## src/rtl/mux_scan_n1.sv

```systemverilog
// mux_scan_n1 -- registered N_CH:1 channel multiplexer with optional auto-scan.
//
// Picks one W-bit channel out of N_CH, either from the external select (mode=0)
// or from an internal scan pointer that advances after DWELL accepted samples
// (mode=1). The result is held in an output register behind a valid/ready
// handshake. While the consumer stalls, everything holds and en is ignored.
//
// Ports
//   clk, rst_n   clock (rising edge), asynchronous active-low reset
//   data_in      N_CH*W packed channels, channel k at data_in[k*W +: W]
//   sel          manual channel select
//   mode         0 = manual, 1 = auto-scan
//   en           sample request; a load happens when en && !stall
//   out_data     registered channel data
//   out_ch       channel index that out_data came from
//   out_valid    out_data/out_ch valid
//   out_ready    consumer ready
//   sel_err      last load used an out-of-range manual select
module mux_scan_n1 #(
  parameter int N_CH  = 8,
  parameter int W     = 8,
  parameter int SEL_W = $clog2(N_CH),
  parameter int DWELL = 4
) (
  input  logic                clk,
  input  logic                rst_n,
  input  logic [N_CH*W-1:0]   data_in,
  input  logic [SEL_W-1:0]    sel,
  input  logic                mode,
  input  logic                en,
  output logic [W-1:0]        out_data,
  output logic [SEL_W-1:0]    out_ch,
  output logic                out_valid,
  input  logic                out_ready,
  output logic                sel_err
);

  localparam int CW = $clog2(DWELL + 1);

  typedef enum logic {MANUAL = 1'b0, SCAN = 1'b1} state_t;

  state_t             state_q, state_d;
  logic [SEL_W-1:0]   scan_ptr_q, scan_ptr_d;
  logic [CW-1:0]      dwell_cnt_q, dwell_cnt_d;
  logic [W-1:0]       out_data_q, out_data_d;
  logic [SEL_W-1:0]   out_ch_q, out_ch_d;
  logic               out_valid_q, out_valid_d;
  logic               sel_err_q, sel_err_d;

  logic                   stall, load, ch_bad;
  logic [SEL_W-1:0]       ch;
  logic [W-1:0]           ch_data;
  logic [N_CH-1:0][W-1:0] ch_arr;

  // Unpack the flat channel bus into a per-channel array.
  for (genvar k = 0; k < N_CH; k++) begin : g_ch
    assign ch_arr[k] = data_in[k*W +: W];
  end

  always_comb begin
    stall = out_valid_q && !out_ready;
    load  = en && !stall;

    state_d = mode ? SCAN : MANUAL;

    // On the first scan cycle the pointer is still at its manual-mode value
    // of zero, so entering SCAN always starts from channel 0.
    ch = mode ? ((state_q == SCAN) ? scan_ptr_q : '0) : sel;

    // Out-of-range selects match no channel and leave ch_data at zero.
    ch_data = '0;
    for (int k = 0; k < N_CH; k++)
      if (ch == SEL_W'(k)) ch_data = ch_arr[k];
    ch_bad = !mode && (32'(sel) >= N_CH);

    scan_ptr_d  = scan_ptr_q;
    dwell_cnt_d = dwell_cnt_q;
    if (!mode) begin
      scan_ptr_d  = '0;
      dwell_cnt_d = '0;
    end else if (load) begin
      if (dwell_cnt_q == CW'(DWELL - 1)) begin
        dwell_cnt_d = '0;
        scan_ptr_d  = (scan_ptr_q == SEL_W'(N_CH - 1)) ? '0 : scan_ptr_q + 1'b1;
      end else begin
        dwell_cnt_d = dwell_cnt_q + 1'b1;
      end
    end

    out_data_d  = out_data_q;
    out_ch_d    = out_ch_q;
    out_valid_d = out_valid_q;
    sel_err_d   = sel_err_q;
    if (load) begin
      out_data_d  = ch_data;
      out_ch_d    = ch;
      out_valid_d = 1'b1;
      sel_err_d   = ch_bad;
    end else if (!stall) begin
      out_valid_d = 1'b0;
    end
  end

  always_ff @(posedge clk or negedge rst_n) begin
    if (!rst_n) begin
      state_q     <= MANUAL;
      scan_ptr_q  <= '0;
      dwell_cnt_q <= '0;
      out_data_q  <= '0;
      out_ch_q    <= '0;
      out_valid_q <= 1'b0;
      sel_err_q   <= 1'b0;
    end else begin
      state_q     <= state_d;
      scan_ptr_q  <= scan_ptr_d;
      dwell_cnt_q <= dwell_cnt_d;
      out_data_q  <= out_data_d;
      out_ch_q    <= out_ch_d;
      out_valid_q <= out_valid_d;
      sel_err_q   <= sel_err_d;
    end
  end

  assign out_data  = out_data_q;
  assign out_ch    = out_ch_q;
  assign out_valid = out_valid_q;
  assign sel_err   = sel_err_q;

endmodule

```

## config.mk

```make
export PLATFORM = asap7
export DESIGN_NAME = mux_scan_n1
export DESIGN_NICKNAME = d
export VERILOG_FILES = /design/src/rtl/mux_scan_n1.sv
export SDC_FILE = /design/constraint.sdc
export NUM_CORES = 1
export LEC_CHECK = 0
export BUFFER_PORTS_ARGS = -buffer_cell BUFx2_ASAP7_75t_R
export CAP_MARGIN = 20
export CORE_ASPECT_RATIO = 0.8
export CORE_MARGIN = 1.2
export CORE_UTILIZATION = 28
export CORNER = TC
export DETAILED_ROUTE_END_ITERATION = 10
export SLEW_MARGIN = 10
export SYNTH_ARGS = -nofsm -noshare
export SYNTH_HDL_FRONTEND = slang
export SYNTH_SLANG_ARGS = --single-unit
```

## constraint.sdc

```tcl
# times in ps, capacitances in fF
create_clock -name clk -period 255 [get_ports clk]
set_input_delay 51 -clock clk [delete_from_list [all_inputs] [get_ports clk]]
set_output_delay 51 -clock clk [all_outputs]
set_load 0.5 [all_outputs]
```

After elaboration in Yosys (flattened, before gate mapping)
Cells that the tools add are included.

Equal/unequal tests: 12. Add/sub/neg operators: 2. Mux-type cells: 20. Reductions and logical operators: 6.

Operators with widths (count): 8-bit 2-to-1 mux (8); 3-bit 2-to-1 mux (9); 3-bit == test (second input constant) (5); 3-bit by 2-bit == test with 1-bit output (second input constant) (3); 3-bit by 1-bit adder with 3-bit output (second input constant) (2); 2-bit by 1-bit != test with 1-bit output (second input constant) (3); 3-bit by 1-bit == test with 1-bit output (second input constant) (1); 3-bit zero test (1); 1-bit 2-to-1 mux (3); 1-bit logical AND (2); 1-bit zero test (2); 2-bit AND reduction (1).

Bits of input ports: 72. Word-level logic and storage cells: 46. Register bits: 19.

Depth between registers and ports, before layout
Gate-level depths: netlist of the first run.

Depth in word-level cells: 11. Mapped depth: 8.

Worst setup path after synthesis of the first run
No wires, ideal clock.

Kind: register to register. From: register state_q. To: register out_data_q[7], in the netlist out_data[7]. Arrival: 259.7 ps. Required time: 236.0 ps. Period minus slack after synthesis: 278.6 ps. Slack: -23.6 ps. Path buffers: 1. Stages on the path, launching flop included: 8. Cell sequence: DFFASRHQNx1 > NOR2x1 > NAND2x2 > AND2x2 > BUFx3 > AND4x1 > AO221x1 > OA31x2.

Cells in the longest elaborated chain, start to end: 11. Elaborated cells between the ends (all ways): 18.

Ends and longest elaborated chain: start: declaration (line 42) `state_t state_q, state_d;`; start signal: assignment (line 114) `state_q <= state_d;`; 3-bit 2-to-1 mux (*) (2 in a row) (line 68) `ch = mode ? ((state_q == SCAN) ? scan_ptr_q : '0) : sel;`; 3-bit zero test (line 73) `if (ch == SEL_W'(k)) ch_data = ch_arr[k];`; 8-bit 2-to-1 mux (7 in a row) (line 73); 8-bit 2-to-1 mux (*) (line 73); end signal: assignment (line 117) `out_data_q <= out_data_d;`; end: declaration (line 45) `logic [W-1:0] out_data_q, out_data_d;`.

Mark *: on every way between the ends. The rest lies on a longest branch, timed or not. A chain may end at the register's enable or synchronous reset.

Worst setup path in the final report of the first run
Same ends and word-level chain as after synthesis.

==> results.md, run 1 <==
* Tightest Hold Check Type: in -> async
* VDD IR max at 2.44 mV
* Reg2reg path depth at 8
* Vias per cell at 6.50
* Total die area at roughly 140 sq um
* DR iter-0 viols at 55
* Fmax at about 3800 MHz
* Core area at ~86 sq um
* Setup Viol. Count Final at 8
* CP endpoint kind: flop
* Area occupied by multi-input gates at 16.4 sq um
* Sequential power share at 34.6%
* Crit Path Max Fanout at 7
* M2 wire length at 304 um
* H-tree Lvls at 1
* Die Height at 10.9 um
* Skew-Pair Late Insertion Delay at 47 ps
* R2R Path End: out_data[7]
* First-pass GRT wire length at 1240 um
* Hold buffers post-CTS at 0
* Sequential cell area at 7.20 sq um
* Area growth, synth to finish at 45.7%
* Ant. Diodes at 0
* CTS sink count at 19
* Comb pwr share at 42.1%
* CP required at 291 ps
* Commonest non-fill, non-tap cell in the layout: BUFx2
* Largest net degree at the start of global routing at 25
* Vias at between 2k and 3k
* Rows at 30
* Syn avg cell area at 0.125 sq um
* Post-placement cell area at roughly 36 sq um
* Clock root buffer: BUFx2
* Power Density at between 6000 and 7000 nW/um^2
* DRT antenna net count at 0
* R2R setup slack at -9 ps
* Clock power frac at around a quarter
* M4 WL post-DR at between 90 and 100 um
* First-pass DRT Iterations at 4
* Worst-path clk slew at 40 ps
* Slew Viols, Final at 0
* Netlist cell types at 35
* LEAKAGE at 0.0300 uW
* Number of global-route vias before repair at ~2.5k
* Failing checks: negative setup slack
* Clock buffer depth at 2
* Layout Nets at around 400
* WL/cell at slightly above 2 um
* GP Congestion at 0.598
* Post-synth top flop: DFFASRHQNx1
* Outcome: finished with violations
* Inserted Clock Buffers at 3
* YS warnings at 1
* Mapped Cells at a little over 200
* CTS tree: built
* Power, Total at 255 uW
* Internal power at about 170 uW
* Slew HR at 72.6%
* Overflow left after global routing at 0
* PortBufs at 83
* Slew @ Worst Pin at 87.6 ps
* Worst setup margin at -9.08 ps
* Worst Skew at 1.47 ps
* Post-route insts no fill at 389
* Register bit count reported by yosys at 19
* Die width at 13.0 um
* Total length of routed wires at 807 um
* Psw at ~85 uW
* Fill count at 484
* Setup CP Type: reg -> reg
* Switching portion of total power at between 30 and 40%
* Ratio of final minimum period to clock period at 104%
* Mapped Area at 25.3 sq um
* Hold violation count in the final report at 0
* Most frequent cells in the layout: 86 x BUFx2, 25 x BUFx3, 22 x INVx1, 19 x DFFASRHQNx1, 19 x TIEHIx1
* Post-synth ARST share at 100%
* I/O pins at 85
* WL M3 at 351 um
* Max-Cap Viols at 0
* Layout cell share with drive strength beyond 1 at 51.4%
* Hold slack at approximately 3.6 ps
* DRC at 0
* Final instance area at 36.9 sq um
* GRT Resource Usage Total at 6.85%
* RSZ-0062 raised after global routing: yes
* Critical Path AT at 300 ps
* Reg-to-Reg Start: state_q
* Post-DP HPWL at 640 um
* Inst Count DP at 379
* Sequential area share after synthesis at 28.5%
* Crit path time final at ~260 ps
* Initial core utilization at 29.5%
* CP Launch Type: flop
[synth_stat cells (3+ instances only)]
cell type	n	area (sq um)
INVx1	22	0.962
AND3x1	18	1.57
NAND2x1	14	1.22
AO21x1	15	1.31
AND4x1	12	1.22
BUFx2	5	0.365
AO22x1	3	0.394
AND2x2	18	1.57
AO32x1	5	0.583
OAI21x1	8	0.933
AO221x1	6	0.875
AOI22x1	3	0.437
DFFASRHQNx1	19	7.20
OA211x2	3	0.350
AOI221x1	3	0.612
OA31x2	4	0.875
OR3x1	9	0.787
OA21x2	12	1.22
[area by class of cell]
cell class              count  area share, %
clock buffers               4           1.15
tie cells                  20           2.37
inverters                  23           2.85
flip-flops and latches     19           19.5
multi-input cells         149           44.6
repair buffers            114           24.7
well taps                  60           4.75
[timing repair]
item | in CTS | in global routing
setup endpoints to repair | 8 | 9
endpoints found under the hold margin | 0 | 0
gates resized for setup | 3 | 1
pin swaps | 11 | 1
setup buffers | 4 | 0
gates cloned | 2 | 0
[registers in the layout, indices dropped and copies added (netlist names)]
signal and count:
scan_ptr_q 3, out_data 8, dwell_cnt_q 3, out_ch 3, state_q 1, out_valid 1
[metal layers]
| layer | part of all wire [%] | track usage (%) |
|---|---|---|
| M2 | 38 | 15.4 |
| M3 | 43 | 12.7 |
| M4 | 12 | 2.59 |
| M5 | 6.9 | 2.88 |
| M6 | 0 | 0 |
| M7 | 0 | 0 |
[through the flow]
step / setup slack [ps] / TNS (ps) / util [%]
3_3_place_gp: -17.7 / -109 / 41.7
5_1_grt: -20.1 / -142 / 43.0
6_report: -9.08 / -61.8 / 43.0
2_1_floorplan: -12.9 / -68.3 / -
4_1_cts: -7.33 / -46.5 / 42.9
3_5_place_dp: -19.1 / -125 / 41.7
[critical path, stage by stage (launching register included)]
cell and delay [ps]:
DFFASRHQNx1 66, BUFx3 23, NOR2x1 16, NAND2x2 20
BUFx6f 24, AND2x4 24, AND4x1 29, AO221x1 23
OA31x2 26
[kinds of logic after synthesis]
kind of cell              synth area share, %
buffers and inverters                    8.36
DFF                                      28.5
and+or+nand+nor                          29.5
xor gates and xnor gates                 1.27
AOI/OAI and AO/OA                        32.1
other                                   0.346
[power by group through the flow]
stage / clock network, uW / registers (uW) / logic, uW
detailed placement: 0 / 91.0 / 105
global placement: 0 / 90.9 / 105
global route: 62.2 / 89.2 / 113
floorplan: 0 / 90.1 / 62.9
CTS: 59.8 / 88.5 / 108
finish: 59.5 / 88.4 / 108
[worst max-delay path by stage]
stage	start	to	slack, ps	depth (start not counted)
2_1_floorplan	state_q	out_data[7]	-13	7
3_3_place_gp	mode	out_data[5]	-18	8
3_5_place_dp	state_q	out_data[7]	-19	7
4_1_cts	scan_ptr_q[2]	out_data[4]	-7	7
5_1_grt	state_q	out_data[3]	-20	6
6_report	state_q	out_data[7]	-9	8
(Power assumes the default switching activity.)
==> inputs of run 2 (changes only) <==
Settings changed: ABC_AREA set to 1, HOLD_SLACK_MARGIN set to 3.0, SETUP_SLACK_MARGIN set to 5.0.
==> run 2 against run 1 <==
Effect of this change: the flow still finishes with violations (negative setup slack); first-iteration DRC count shrank 29%; area after synthesis increased by 15%; critical path type unchanged; cell count grew 11%.
==> results.md, run 2 <==
* Outcome: finished with violations
* Failing checks: negative setup slack
* H-tree Lvls at 1 (unchanged)
* Hold slack at 6.88 ps (+3.28 ps)
* M2 usage at 14.4% (-1.0 points)
* PortBufs at 83 (unchanged)
* Most frequent cells in the layout: 84 x BUFx2, 34 x NAND2x1, 31 x INVx1, 28 x NAND3x1, 26 x BUFx3
* CTS tree: built
* Post-synth top area cell: DFFASRHQNx1
* Power Density at 6530 nW/um^2 (-5.9%)
* M4 Resource Use GR at 2.14% (-0.45 points)
* Core area at 101 sq um (+17%)
* Area growth, synth to finish at 42.5%
* Initial core utilization at 28.8% (-0.70 points)
* Vias per cell at 5.69 (-12%)
* Hold EP: out_valid
* Overflow left after global routing at 0 (unchanged)
* Area occupied by multi-input gates at 18.5 sq um (+12%)
* Ant. Diodes at 0 (unchanged)
* YS warnings at 1 (unchanged)
* M4 WL post-DR at 71 um (-24%)
* Crit Path Max Fanout at 9 (+2)
* Skew-Pair Late Insertion Delay at 53 ps (+6 ps)
* R2R setup slack at -2 ps (+7 ps)
* WL M3 at 316 um (-10%)
* Netlist cell types at 29 (-17%)
* WL/cell at 1.79 um (-14%)
* DRC at 0 (unchanged)
* Max FFs per register at 8 (unchanged)
* Crit path time final at 257 ps (-7.02 ps)
* Syn avg cell area at 0.127 sq um (+1.0%)
* Max-Cap Viols at 0 (unchanged)
* Crit-path cells: INVx1 > NAND2x1 > OAI21x1 > BUFx6f > NOR2x2 > BUFx6f > NAND3x1 > NAND2x1 > NOR3x1 > AOI21x1
* Sequential area share after synthesis at 24.9% (-3.6 points)
* Setup CP Type: reg -> reg
* Die Height at 11.5 um (+5.5%)
* Layout Nets at 437 (+8.7%)
* Largest net degree at the start of global routing at 23 (-8.0%)
* First-pass DRT Iterations at 3 (-1)
* Ratio of final minimum period to clock period at 101% (-2.8 points)
* Reg2reg path depth at 10 (+2)
* Synth top area cells: DFFASRHQNx1 25%, NAND3x1 16%, NAND2x1 11%
* Slew HR at 70.9% (-1.7 points)
* Fill count at 520 (+7.4%)
* Crit. Startpoint: scan_ptr_q[0]
* Hold violation count in the final report at 0 (unchanged)
* Clock root buffer: BUFx4
* Slew @ Worst Pin at 93.0 ps (+5.41 ps)
* Worst Skew at 2.41 ps (+0.942 ps)
* DRT antenna net count at 0 (unchanged)
* Critical Path AT at 293 ps (-7 ps)
* CP endpoint kind: flop
* Reg-to-Reg Start: scan_ptr_q[0]
* Setup Viol. Count Final at 5 (-3)
* Inserted Clock Buffers at 3 (unchanged)
* Rows at 33 (+10%)
* GP Congestion at 0.563 (-5.8%)
* Worst-path clk slew at 23 ps (-17 ps)
* Hold buffers post-CTS at 0 (unchanged)
* Most frequent cell after synthesis: NAND2x1
* VDD IR max at 2.56 mV (+4.7%)
* Mapped Cells at 229 (+13%)
* CP Launch Type: flop
* Number of global-route vias before repair at 2454 (-1.4%)
* Busiest grt layer: M2
* GRT Resource Usage Total at 5.91% (-0.94 points)
* Register bit count reported by yosys at 19 (unchanged)
* Layout cell share with drive strength beyond 1 at 40.7% (-11 points)
* Vias at 2447 (-3.2%)
* Die width at 13.8 um (+5.7%)
* CP Buf/Inv Count at 3 (+1)
* Post-synth ARST share at 100% (unchanged)
* Tightest Hold Check Type: in -> reg
* Cell family with most CP delay: simple AND/OR/NAND/NOR gates
* HP Start: out_ready
* Clock buffer depth at 2 (unchanged)
* Total die area at 158 sq um (+12%)
* DR iter-0 viols at 39 (-29%)
* Slew Viols, Final at 0 (unchanged)
* Sequential cell area at 7.20 sq um (unchanged)
* Post-synth top cells: 35 x NAND2x1, 33 x INVx1, 28 x NAND3x1
* Final Util at 41.0% (-1.9 points)
* Hold depth at 2
* First-pass GRT wire length at 1200 um (-2.7%)
* M3 Usage GRT at 10.3% (-2.4 points)
* Total length of routed wires at 770 um (-4.6%)
* Fmax at 3890 MHz (+2.7%)
* Worst setup margin at -2.05 ps (+7.02 ps)
* CP required at 291 ps (about the same)
* LEAKAGE at 0.0319 uW (+6.3%)
* CTS sink count at 19 (unchanged)
* Post-synth top flop: DFFASRHQNx1
* R2R Path End: out_data[0]
* RSZ-0062 raised after global routing: yes
* Mapped Area at 29.0 sq um (+15%)
* I/O pins at 85 (unchanged)
* Post-DP HPWL at 641 um (+0.12%)
* Synth top area share at 24.9% (-3.6 points)
* CP max stage delay at 64 ps (-3 ps)
* Worst path slowest cell: DFFASRHQNx1
* Commonest non-fill, non-tap cell in the layout: BUFx2
* Pre-CTS setup slack at -31.4 ps (-12.3 ps)
* M2 wire length at 334 um (+9.9%)
==> run 2: cell count changes in the layout (fill, tap and decap cells not counted), moves of 7 or more <==
cell / change
NAND3x1: +28
NAND2x1: +21
NOR2x1: +16
AND2x2: -13
AND4x1: -12
BUFx6f: +11
AOI21x1: +10
AO21x1: -9
INVx1: +9
OA21x2: -8
NOR3x1: +7
OR3x1: -7
==> run 2: logic make-up after synthesis <==
family          count (synthesis)  synth area share, %
simple gates                  119                 45.4
buf+inv                        48                 11.9
compound gates                 41                 17.5
flops                          19                 24.9
other cells                     2                0.302
==> run 2: through the flow <==
stage | area, sq um | power (uW) | instances | setup TNS, ps
2_1_floorplan | 29.9 | 164 | 247 | -184
3_3_place_gp | 39.7 | 212 | 417 | -210
3_5_place_dp | 39.7 | 212 | 417 | -229
4_1_cts | 40.9 | 271 | 427 | -9.04
5_1_grt | 41.3 | 282 | 430 | -75.7
6_report | 41.3 | 269 | 430 | -5.17
==> run 2: layer usage <==
metal	vias up	part of all wire, %
M1	997	-
M2	1262	43
M3	144	41
M4	44	9.2
M5	0	6.1
M6	0	0
M7	-	0
==> run 2: cell type report <==
type                    count  share of cell area [%]
multi-input cells         160                    44.8
repair buffers            126                    26.2
flip-flops and latches     19                    17.4
well taps                  66                    4.66
inverters                  35                    3.92
tie cells                  20                    2.12
clock buffers               4                   0.918
==> run 2: worst max-delay path by stage <==
stage / to / depth (start not counted)
final: out_data[0] / 10
after global routing: out_data[0] / 10
after CTS: out_data[6] / 9
after detailed placement: out_data[0] / 10
after global placement: out_data[3] / 9
after floorplan: out_data[3] / 8
==> run 2: timing repair <==
| action | in CTS | in global routing |
|---|---|---|
| endpoints found under the setup margin | 8 | 8 |
| gates cloned | 1 | 0 |
| setup buffers | 5 | 3 |
| resized for setup | 5 | 4 |
| pin swaps | 11 | 10 |
==> run 2: power breakdown <==
part           switching [uW]  internal (uW)  leakage (uW)
Sequential               4.56           80.2       0.00319
Combinational            68.0           61.2        0.0283
Clock                    30.0           25.3      0.000426
